### src/rtl/fetch_ctrl.sv
// +--------------------------------------------------------------------------+
// | Module      : fetch_ctrl                                                 |
// | Description : Instruction-fetch sequencing controller. Decides when the  |
// |               PC register is written and what it is loaded with. It      |
// |               handles boot delay, pipeline stalls, taken-branch          |
// |               redirects (one flush cycle) and halt/resume.               |
// | Revision    : 1.0  initial release                                       |
// +--------------------------------------------------------------------------+
// | Parameters                                                               |
// |   DATA_WIDTH    width of the PC / branch target (default 32)             |
// |   BOOT_CYCLES   post-reset cycles before the first fetch, 1..15          |
// | Ports                                                                    |
// |   clk           clock, all state changes on the rising edge              |
// |   rst           asynchronous active-high reset                           |
// |   stall_req     downstream cannot accept an instruction this cycle       |
// |   branch_taken  execute stage resolved a taken branch/jump               |
// |   branch_target redirect address, valid with branch_taken                |
// |   halt_req      freeze fetch (ecall/ebreak/debug)                        |
// |   resume        single-cycle pulse that leaves HALT                      |
// |   trigger       PC register write enable                                 |
// |   PCSrc         PC next-value select (0 = PC+4, 1 = PCTarget)            |
// |   PCTarget      latched redirect address                                 |
// |   flush         kill the instruction in fetch/decode                     |
// |   fetch_valid   fetched instruction is valid this cycle                  |
// |   halted        controller is in HALT                                    |
// |   stall_cycles  (FETCH_CTRL_PERFCNT_EN) saturating stalled-RUN count     |
// |   redirect_count(FETCH_CTRL_PERFCNT_EN) saturating REDIRECT-entry count  |
// | Optional feature macro: FETCH_CTRL_PERFCNT_EN                            |
// +--------------------------------------------------------------------------+
`default_nettype none

module fetch_ctrl #(
    parameter int DATA_WIDTH  = 32,
    parameter int BOOT_CYCLES = 2
) (
    input  logic                  clk,
    input  logic                  rst,
    input  logic                  stall_req,
    input  logic                  branch_taken,
    input  logic [DATA_WIDTH-1:0] branch_target,
    input  logic                  halt_req,
    input  logic                  resume,
    output logic                  trigger,
    output logic                  PCSrc,
    output logic [DATA_WIDTH-1:0] PCTarget,
    output logic                  flush,
    output logic                  fetch_valid,
    output logic                  halted
`ifdef FETCH_CTRL_PERFCNT_EN
    ,
    output logic [31:0]           stall_cycles,
    output logic [31:0]           redirect_count
`endif
);

    typedef enum logic [1:0] {
        ST_BOOT     = 2'd0,
        ST_RUN      = 2'd1,
        ST_REDIRECT = 2'd2,
        ST_HALT     = 2'd3
    } state_t;

    localparam logic [3:0] c_BOOT_LAST = 4'(BOOT_CYCLES - 1);

    state_t                r_state;
    logic [3:0]            r_boot_cnt;
    logic [DATA_WIDTH-1:0] r_target;
    logic                  r_run;       // registered "state is RUN"
    logic                  r_redirect;  // registered "state is REDIRECT"
    logic                  r_halted;

    // Any of these blocks the normal sequential PC advance while in RUN.
    logic w_hold;
    assign w_hold = stall_req | branch_taken | halt_req;

    // REDIRECT always writes the PC (with the target); RUN writes PC+4 only
    // when nothing holds it. Combinational on purpose: stall must act in
    // the same cycle it is raised.
    assign trigger     = r_redirect | (r_run & ~w_hold);
    assign PCSrc       = r_redirect;
    assign flush       = r_redirect;
    assign fetch_valid = r_run;
    assign halted      = r_halted;
    assign PCTarget    = r_target;

    always_ff @(posedge clk or posedge rst) begin
        if (rst) begin
            r_state    <= ST_BOOT;
            r_boot_cnt <= 4'd0;
            r_target   <= '0;
            r_run      <= 1'b0;
            r_redirect <= 1'b0;
            r_halted   <= 1'b0;
        end else begin
            case (r_state)
                ST_BOOT: begin
                    if (r_boot_cnt == c_BOOT_LAST) begin
                        r_state <= ST_RUN;
                        r_run   <= 1'b1;
                    end else begin
                        r_boot_cnt <= r_boot_cnt + 4'd1;
                    end
                end
                ST_RUN: begin
                    // halt wins over a simultaneous branch, which is dropped
                    if (halt_req) begin
                        r_state  <= ST_HALT;
                        r_run    <= 1'b0;
                        r_halted <= 1'b1;
                    end else if (branch_taken) begin
                        r_state    <= ST_REDIRECT;
                        r_target   <= branch_target;
                        r_run      <= 1'b0;
                        r_redirect <= 1'b1;
                    end
                end
                ST_REDIRECT: begin
                    r_redirect <= 1'b0;
                    if (halt_req) begin
                        r_state  <= ST_HALT;
                        r_halted <= 1'b1;
                    end else begin
                        r_state <= ST_RUN;
                        r_run   <= 1'b1;
                    end
                end
                ST_HALT: begin
                    if (resume && !halt_req) begin
                        r_state  <= ST_RUN;
                        r_run    <= 1'b1;
                        r_halted <= 1'b0;
                    end
                end
                default: begin
                    r_state    <= ST_BOOT;
                    r_boot_cnt <= 4'd0;
                    r_run      <= 1'b0;
                    r_redirect <= 1'b0;
                    r_halted   <= 1'b0;
                end
            endcase
        end
    end

`ifdef FETCH_CTRL_PERFCNT_EN
    logic [31:0] r_stall_cycles;
    logic [31:0] r_redirect_count;

    assign stall_cycles   = r_stall_cycles;
    assign redirect_count = r_redirect_count;

    // Only a pure stall counts; a branch or halt in the same cycle is
    // attributed to that event instead.
    always_ff @(posedge clk or posedge rst) begin
        if (rst) begin
            r_stall_cycles   <= 32'd0;
            r_redirect_count <= 32'd0;
        end else if (r_run) begin
            if (stall_req && !branch_taken && !halt_req &&
                (r_stall_cycles != 32'hFFFF_FFFF)) begin
                r_stall_cycles <= r_stall_cycles + 32'd1;
            end
            if (branch_taken && !halt_req &&
                (r_redirect_count != 32'hFFFF_FFFF)) begin
                r_redirect_count <= r_redirect_count + 32'd1;
            end
        end
    end
`endif

endmodule

`default_nettype wire

### config.mk
export PLATFORM = ihp-sg13g2
export DESIGN_NAME = fetch_ctrl
export DESIGN_NICKNAME = d
export VERILOG_FILES = /design/src/rtl/fetch_ctrl.sv
export SDC_FILE = /design/constraint.sdc
export NUM_CORES = 1
export LEC_CHECK = 0
export BUFFER_PORTS_ARGS = -buffer_cell sg13g2_buf_2
export CAP_MARGIN = 0
export CORE_MARGIN = 20
export CORE_UTILIZATION = 52
export DETAILED_ROUTE_END_ITERATION = 7
export PLACE_DENSITY = 0.85
export SETUP_SLACK_MARGIN = 0.02
export SLEW_MARGIN = 10
export SYNTH_ARGS = -nofsm -noshare
export SYNTH_HDL_FRONTEND = slang
export SYNTH_SLANG_ARGS = --single-unit
### constraint.sdc
create_clock -name clk -period 1.6 [get_ports clk]
set_input_delay 0.16 -clock clk [delete_from_list [all_inputs] [get_ports clk]]
set_output_delay 0.16 -clock clk [all_outputs]
set_load 0.01 [all_outputs]
==> results.py, run 1 <==
metrics = {
    "run_status": {
        "run_status": "finished clean",
    },
    "worst_setup_path": {
        "worst_r2r_endpoint": "PCTarget[0]$_DFFE_PP0P_",
        "launching_element_type_of_the_critical_path": "flop",
        "rrSetupSlack_ns": 0.44,
        "worstPathCellList": "inv_4, and4_1, buf_4, buf_8, mux2_1",
        "critPathMaxStageDelay_ns": 0.28,
        "cp.buffers_inverters": 3,
        "r2r.worst_path.cells": 5,
        "crit_path_max_delay_family": "buffers and inverters",
        "cell_type_of_the_slowest_stage_on_the_worst_timing_path": "and4_1",
        "setup.worst_path.class": "reg2reg",
        "timing.critical_path.required_ns": 1.71,
        "timing.critical_path.to_type": "flop",
        "crit_fanout": 8,
        "worstPathArrival_ns": 1.27,
        "crit_start": "r_state[1]$_DFFE_PP0P_",
        "worst_r2r_startpoint": "r_state[1]$_DFFE_PP0P_",
    },
    "logic_synthesis": {
        "synth.top_cells.by_area": "dfrbpq_1 64%, mux2_1 16%, buf_16 4.4%",
        "post-synth-top-area-fraction_pct": 64.4,
        "post_synth_instance_area_um2": 3120,
        "post_synth_xor_area_fraction_pct": 0.931,
        "yosys.area.top_type": "dfrbpq_1",
        "syn_avg_cell_area_um2": 27.1,
        "synth_nets": 153,
        "synth.yosys.seq_area_share_pct": 64.4,
        "combinational_family_with_the_most_area_after_synthesis": "multiplexers",
        "synthCells": 115,
        "yosys_register_bits": 41,
        "fraction_of_the_mapped_netlist_area_in_compound_gates_pct": 4.83,
        "synth-simple-area-share_pct": 4.37,
        "synth.yosys.warnings": 1,
        "synth_mux_area_share_pct": 18.9,
        "yosys.cell_types.count": 22,
    },
    "floorplan": {
        "tapCellCount": 0,
        "floorplan.initialDensity_pct": 56.5,
        "core_area_um2": 5520,
        "die_area_um2": 13800,
        "placement_rows": 19,
        "die-width_um": 117,
        "floorplan.io_pins": 75,
        "die-height_um": 117,
    },
    "flow_run": {
        "cap_violations": 0,
    },
    "timing": {
        "min_period_over_period_pct": 72.7,
        "fin_tns_setup_ns": 0,
        "setup_violations": 0,
        "timing.final.max_slew_violations": 0,
        "clock_skew_ns": 0.00273,
        "period_needed_ns": 1.16,
        "rsz0062_at_grt": "false",
        "finalHoldViolCount": 0,
        "max_fanout_violation_count": 0,
        "fmax_mhz": 860,
        "normalized_max_slew_margin_pct": 91.4,
        "tightest_slew_ns": 0.216,
    },
    "layout": {
        "fillers": 255,
        "drive_above_1_share_pct": 43.6,
        "nNetsFinal": 244,
        "areaGrowthSynthToFinish_pct": 25.0,
        "antenna_cells_inserted": 0,
    },
    "global_routing": {
        "first_global_vias": 1257,
        "total_grt_usage_pct": 6.41,
        "gr-total-overflow": 0,
        "antenna_violations_before_repair": 0,
        "wire_length_of_the_first_global_routing_pass_um": 9300,
        "maximum_number_of_pins_on_one_net_before_global_route_repair": 9,
    },
    "drt": {
        "first_pass_iteration_count_of_the_detailed_router": 4,
        "via_count": 1168,
        "route.final.wire_length_um": 6320,
        "post_drt_via_cell_ratio": 5.54,
        "drc_errors": 0,
        "final_antenna_net_count": 0,
        "wl_per_cell_um": 29.9,
        "drt-initial-drc-count": 74,
    },
    "power": {
        "power_frac_seq_pct": 63.7,
        "peakVddDrop_v": 0.00453,
        "power.static_leakage_nw": 128,
        "internal_power_w": 0.00249,
        "power.total_w": 0.00316,
        "p_switching_w": 0.000663,
        "clockPowerShare_pct": 14.3,
        "power.share.combinational_pct": 22.0,
        "power.switching_fraction_pct": 21.0,
        "cellPowerDensity_nw_per_um2": 810,
    },
    "clock_tree": {
        "cts_htree_levels": 3,
        "cts.sinks": 41,
        "cts_made_buffers": 9,
        "post_cts.repair.setup_buffers": 0,
        "tritoncts": "built",
        "worst_skew_pair_later_pin_latency_ns": 0.22,
        "post_cts_resize_count": 0,
        "root_buffer": "buf_4",
        "clkSlewWorstSetupHoldPaths_ns": 0.05,
        "clk_path_buf_depth": 2,
        "ctsHoldBuffers": 0,
    },
    "hold_path": {
        "min-delay-path-class": "in2reg",
        "min_from": "branch_target[3]",
        "timing.hold.worst_endpoint": "PCTarget[3]$_DFFE_PP0P_",
        "worst_hold_path.num_cells": 2,
    },
    "place": {
        "detailed_place_hpwl_um": 5230,
        "io_buffers": 74,
        "gp_congestion": 0.591,
    },
}
-- flip-flops by register name, indices dropped and copies added, names as in the netlist --
register	cells
r_boot_cnt	4
PCSrc	1
halted	1
fetch_valid	1
r_state	2
PCTarget	32
-- metrics by stage --
| stage | util [%] | cell area, um^2 | std cells | hold WS (ns) | worst slack [ns] |
|---|---|---|---|---|---|
| 4_1_cts | 70.6 | 3900 | 211 | 0.117 | 0.442 |
| 5_1_grt | 70.6 | 3900 | 211 | 0.108 | 0.390 |
| 3_5_place_dp | 67.6 | 3730 | 195 | 0.289 | 0.437 |
| 3_3_place_gp | 67.6 | 3730 | 195 | 0.272 | 0.477 |
| 2_1_floorplan | - | 3120 | 115 | 0.260 | 0.518 |
| 6_report | 70.6 | 3900 | 211 | 0.126 | 0.437 |
-- cells by family (layout without fill, tap and decap cells) --
kind of cell    count (synthesis)  in the layout
flops                          41             41
mux                            32             32
compound gates                 15             15
simple gates                   15             15
buf+inv                        10            106
xor+xnor                        2              2
-- how the worst max path moves through the flow --
stage	cells past startpoint	to	slack [ns]
3_3_place_gp	6	PCTarget[0]$_DFFE_PP0P_	0.48
4_1_cts	5	PCTarget[0]$_DFFE_PP0P_	0.44
6_report	5	PCTarget[0]$_DFFE_PP0P_	0.44
2_1_floorplan	1	PCSrc$_DFFE_PP0P_	0.52
5_1_grt	4	PCTarget[5]$_DFFE_PP0P_	0.39
3_5_place_dp	6	PCTarget[28]$_DFFE_PP0P_	0.44
-- final cells by class --
type,instances,area (um^2),area share (%)
Clock buffer,9,131,3.35
Inverter,5,38.1,0.978
Sequential cell,41,2010,51.6
Timing Repair Buffer,85,777,19.9
Multi-Input combinational cell,64,904,23.2
Clock inverter,7,38.1,0.978
-- per-layer routing --
metal | vias to the layer above | global-route usage [%] | wire, um
Metal1 | 626 | - | -
Metal2 | 528 | 16.9 | 3600
Metal3 | 14 | 9.38 | 2580
Metal4 | 0 | 0.377 | 132
Metal5 | - | 0 | 0
-- cells in the mapped netlist (all sizes together) --
cell type / count
nor2b: 2
or2: 1
xnor2: 2
o21ai: 5
mux2: 32
nand3: 2
and4: 1
buf: 5
a22oi: 2
nor4: 1
dfrbpq: 41
nand2b: 1
inv: 5
a21oi: 5
nand4: 1
and2: 1
nor2: 5
a21o: 3
-- layout by cell type (no fill, tap or decap) --
master    count
a21o_1        3
nor2_1        5
buf_8         1
nand4_1       1
and2_1        1
mux2_1       28
inv_4         2
buf_4        10
nand2b_1      1
buf_2        75
a22oi_1       2
and4_1        1
nor4_1        1
nand3_1       2
mux2_2        4
a21oi_1       5
nor2b_1       2
buf_1         8
or2_1         1
xnor2_1       2
dfrbpq_1     41
o21ai_1       5
inv_1        10
-- power groups by stage --
stage	Clock (W)	Combinational [W]	Sequential, W
6_report	0.000451	0.000694	0.00201
5_1_grt	0.000502	0.000750	0.00204
4_1_cts	0.000463	0.000712	0.00202
3_5_place_dp	0	0.000713	0.00203
3_3_place_gp	0	0.000691	0.00201
2_1_floorplan	0	0.000279	0.00207
No activity file was read; power rests on OpenSTA's default activity.
==> inputs of run 2 (changes only) <==
--- a/config.mk
+++ b/config.mk
@@ -5,12 +5,13 @@
 export SDC_FILE = /design/constraint.sdc
 export NUM_CORES = 1
 export LEC_CHECK = 0
+export ABC_AREA = 1
 export BUFFER_PORTS_ARGS = -buffer_cell sg13g2_buf_2
 export CAP_MARGIN = 0
 export CORE_MARGIN = 20
-export CORE_UTILIZATION = 52
+export CORE_UTILIZATION = 48
 export DETAILED_ROUTE_END_ITERATION = 7
-export PLACE_DENSITY = 0.85
+export PLACE_DENSITY = 0.79
 export SETUP_SLACK_MARGIN = 0.02
 export SLEW_MARGIN = 10
 export SYNTH_ARGS = -nofsm -noshare
==> constraint.sdc (replaced) <==
create_clock -name clk -period 1.1 [get_ports clk]
set_input_delay 0.11 -clock clk [delete_from_list [all_inputs] [get_ports clk]]
set_output_delay 0.11 -clock clk [all_outputs]
set_load 0.01 [all_outputs]
==> run 2 against run 1 <==
Against the previous run: critical path depth unchanged; clock power increased by 45%; largest cell class unchanged; sequential share of layout area decreased by 0.45 points; maximum frequency increased by 20%; register-to-register slack got worse by 0.30 ns; critical path type unchanged; final cell count increased by 6.6%; final area increased by 0.88%; count of clock-buffer cells in the layout unchanged.
==> results.py, run 2 <==
metrics = {
    "run_status": {
        "run_status": "finished clean",
    },
    "drt": {
        "final_antenna_net_count": 0,
        "via_count": 1194,
        "first_pass_iteration_count_of_the_detailed_router": 5,
        "wl_per_cell_um": 28.0,
        "drt-initial-drc-count": 72,
        "route.final.wire_length_um": 6310,
        "drc_errors": 0,
        "post_drt_via_cell_ratio": 5.31,
    },
    "clock_tree": {
        "worst_skew_pair_later_pin_latency_ns": 0.22,
        "clkSlewWorstSetupHoldPaths_ns": 0.05,
        "cts.sinks": 41,
        "cts_htree_levels": 3,
        "ctsHoldBuffers": 0,
        "clk_path_buf_depth": 2,
        "cts_made_buffers": 9,
        "root_buffer": "buf_4",
        "tritoncts": "built",
    },
    "logic_synthesis": {
        "netlist_top_cells_count": "41 x dfrbpq_1, 29 x mux2_1, 11 x nor2_1",
        "yosys_register_bits": 41,
        "post_synth_instance_area_um2": 3060,
        "synthCells": 126,
        "yosys.area.top_type": "dfrbpq_1",
        "ys.flop_type": "dfrbpq_1",
        "combinational_family_with_the_most_area_after_synthesis": "multiplexers",
        "post_synth_xor_area_fraction_pct": 0.947,
        "synth_nets": 164,
        "post-synth-top-area-fraction_pct": 65.5,
        "synth.yosys.seq_area_share_pct": 65.5,
        "synth_most_common_cell": "dfrbpq_1",
        "syn_avg_cell_area_um2": 24.3,
        "yosys.cell_types.count": 20,
        "synth-simple-area-share_pct": 7.93,
        "synth_mux_area_share_pct": 19.1,
        "synth.top_cells.by_area": "dfrbpq_1 66%, mux2_1 17%, nor2_1 2.6%",
        "synth.yosys.warnings": 1,
        "fraction_of_the_mapped_netlist_area_in_compound_gates_pct": 1.78,
    },
    "timing": {
        "fmax_mhz": 1030,
        "period_needed_ns": 0.967,
        "rsz0062_at_grt": "false",
        "timing.final.max_slew_violations": 0,
        "max_fanout_violation_count": 0,
        "final.setup.worst_slack_ns": 0.133,
        "setup_violations": 0,
        "normalized_max_slew_margin_pct": 90.9,
        "clock_skew_ns": 0.00507,
        "finalHoldViolCount": 0,
        "min_period_over_period_pct": 87.9,
        "fin_tns_setup_ns": 0,
        "tightest_slew_ns": 0.229,
    },
    "layout": {
        "largest_register_ff_count": 32,
        "nNetsFinal": 258,
        "drive_above_1_share_pct": 42.2,
        "fillers": 301,
        "layout_commonest_cell": "buf_2",
        "areaGrowthSynthToFinish_pct": 28.2,
        "non_filler_cell_area_final_um2": 3930,
        "most_frequent_cells_in_the_layout": "79 x buf_2, 41 x dfrbpq_1, 29 x mux2_1, 17 x inv_1, 11 x nor2_1",
        "antenna_cells_inserted": 0,
        "instances_no_fill": 225,
    },
    "worst_setup_path": {
        "worstPathCellList": "nand2_2, nor2_2, nand2_2, buf_1, mux2_1",
        "timing.critical_path.required_ns": 1.20,
        "critPathMaxStageDelay_ns": 0.22,
        "rrSetupSlack_ns": 0.13,
        "crit_fanout": 7,
        "cell_type_of_the_slowest_stage_on_the_worst_timing_path": "dfrbpq_1",
        "timing.critical_path.to_type": "flop",
        "cp_endpoint": "PCTarget[27]$_DFFE_PP0P_",
        "worst_r2r_endpoint": "PCTarget[27]$_DFFE_PP0P_",
        "crit_start": "r_state[0]$_DFFE_PP0P_",
        "crit_top_cell": "nand2_2",
        "setup.worst_path.class": "reg2reg",
        "r2r.worst_path.cells": 5,
        "launching_element_type_of_the_critical_path": "flop",
        "worstPathArrival_ns": 1.07,
        "worst_r2r_startpoint": "r_state[0]$_DFFE_PP0P_",
    },
    "place": {
        "numPlacedInstances": 209,
        "io_buffers": 74,
        "detailed_place_hpwl_um": 5290,
        "dpl_cell_area_um2": 3760,
        "post-place-ws_ns": 0.0904,
        "gp_congestion": 0.508,
    },
    "global_routing": {
        "antenna_violations_before_repair": 0,
        "gr-total-overflow": 0,
        "maximum_number_of_pins_on_one_net_before_global_route_repair": 9,
        "total_grt_usage_pct": 6.22,
        "first_global_vias": 1320,
        "wire_length_of_the_first_global_routing_pass_um": 9380,
    },
    "hold_path": {
        "min-delay-path-class": "in2reg",
    },
    "floorplan": {
        "die_area_um2": 14400,
        "tapCellCount": 0,
        "die-height_um": 120,
        "floorplan.io_pins": 75,
        "core_area_um2": 6020,
        "die-width_um": 120,
        "placement_rows": 20,
        "floorplan.initialDensity_pct": 50.9,
    },
    "power": {
        "power.static_leakage_nw": 157,
        "cellPowerDensity_nw_per_um2": 1400,
        "power.total_w": 0.00550,
        "peakVddDrop_v": 0.00727,
    },
    "flow_run": {
        "cap_violations": 0,
    },
}
run 2: cell count changes after synthesis, moves of 3 or more:
| cell | before | now |
|---|---|---|
| a21oi_1 | 5 | 1 |
| a21o_1 | 3 | 0 |
| inv_1 | 3 | 10 |
| buf_16 | 3 | 0 |
| nand2_1 | 0 | 9 |
| nor2_1 | 5 | 11 |
run 2: cell type report:
class                   count  area, um^2  area share [%]
multi-input cells          70         913            23.2
inverters                  11        65.3            1.66
clock buffers               9         131            3.32
flip-flops and latches     41        2010            51.1
clock inverters             7        38.1           0.970
repair buffers             87         775            19.7
run 2: timing repair:
action                                  CTS  global route
setup buffers                             0             0
gates resized for setup                   0             2
endpoints found under the setup margin    0            10
run 2: cells by family after synthesis:
kind of cell	count (synthesis)
xor+xnor	2
simple gates	30
mux	32
buf+inv	15
flops	41
compound gates	6
run 2: worst min path at each step:
stage                              start                        end  slack [ns]  cells after the start
6_report               branch_target[18]   PCTarget[18]$_DFFE_PP0P_        0.08                      2
2_1_floorplan                   halt_req         halted$_DFFE_PP0P_        0.21                      2
3_5_place_dp   r_boot_cnt[3]$_DFFE_PP0P_  r_boot_cnt[3]$_DFFE_PP0P_        0.28                      1
5_1_grt                branch_target[18]   PCTarget[18]$_DFFE_PP0P_        0.07                      2
3_3_place_gp   r_boot_cnt[3]$_DFFE_PP0P_  r_boot_cnt[3]$_DFFE_PP0P_        0.27                      1
4_1_cts                branch_target[18]   PCTarget[18]$_DFFE_PP0P_        0.07                      2
run 2: layer usage:
metal   up-vias  wire (um)  track usage (%)  part of all wire (%)
Metal3        9       2640             9.20                    42
Metal4        0         29                0                  0.46
Metal5        -          0                0                     0
Metal1      646          -                -                     -
Metal2      539       3640             16.6                    58
run 2: metrics by stage:
| step | util [%] | hold slack, ns |
|---|---|---|
| detailed placement | 62.4 | 0.277 |
| global route | 65.2 | 0.0652 |
| finish | 65.2 | 0.0800 |
| CTS | 65.2 | 0.0745 |
| floorplan | - | 0.213 |
| global placement | 62.4 | 0.271 |
run 2: power breakdown:
part           switching [W]  internal [W]  total [W]
registers           0.000267       0.00303    0.00330
logic               0.000705      0.000844    0.00155
clock network       0.000336      0.000320   0.000656
total                0.00131       0.00420    0.00550
run 2: critical path: cells and delay by family, from the launching register on:
kind / cells / cell delay, ns
flops: 1 / 0.22
buf+inv: 1 / 0.17
simple gates: 3 / 0.29
mux: 1 / 0.17
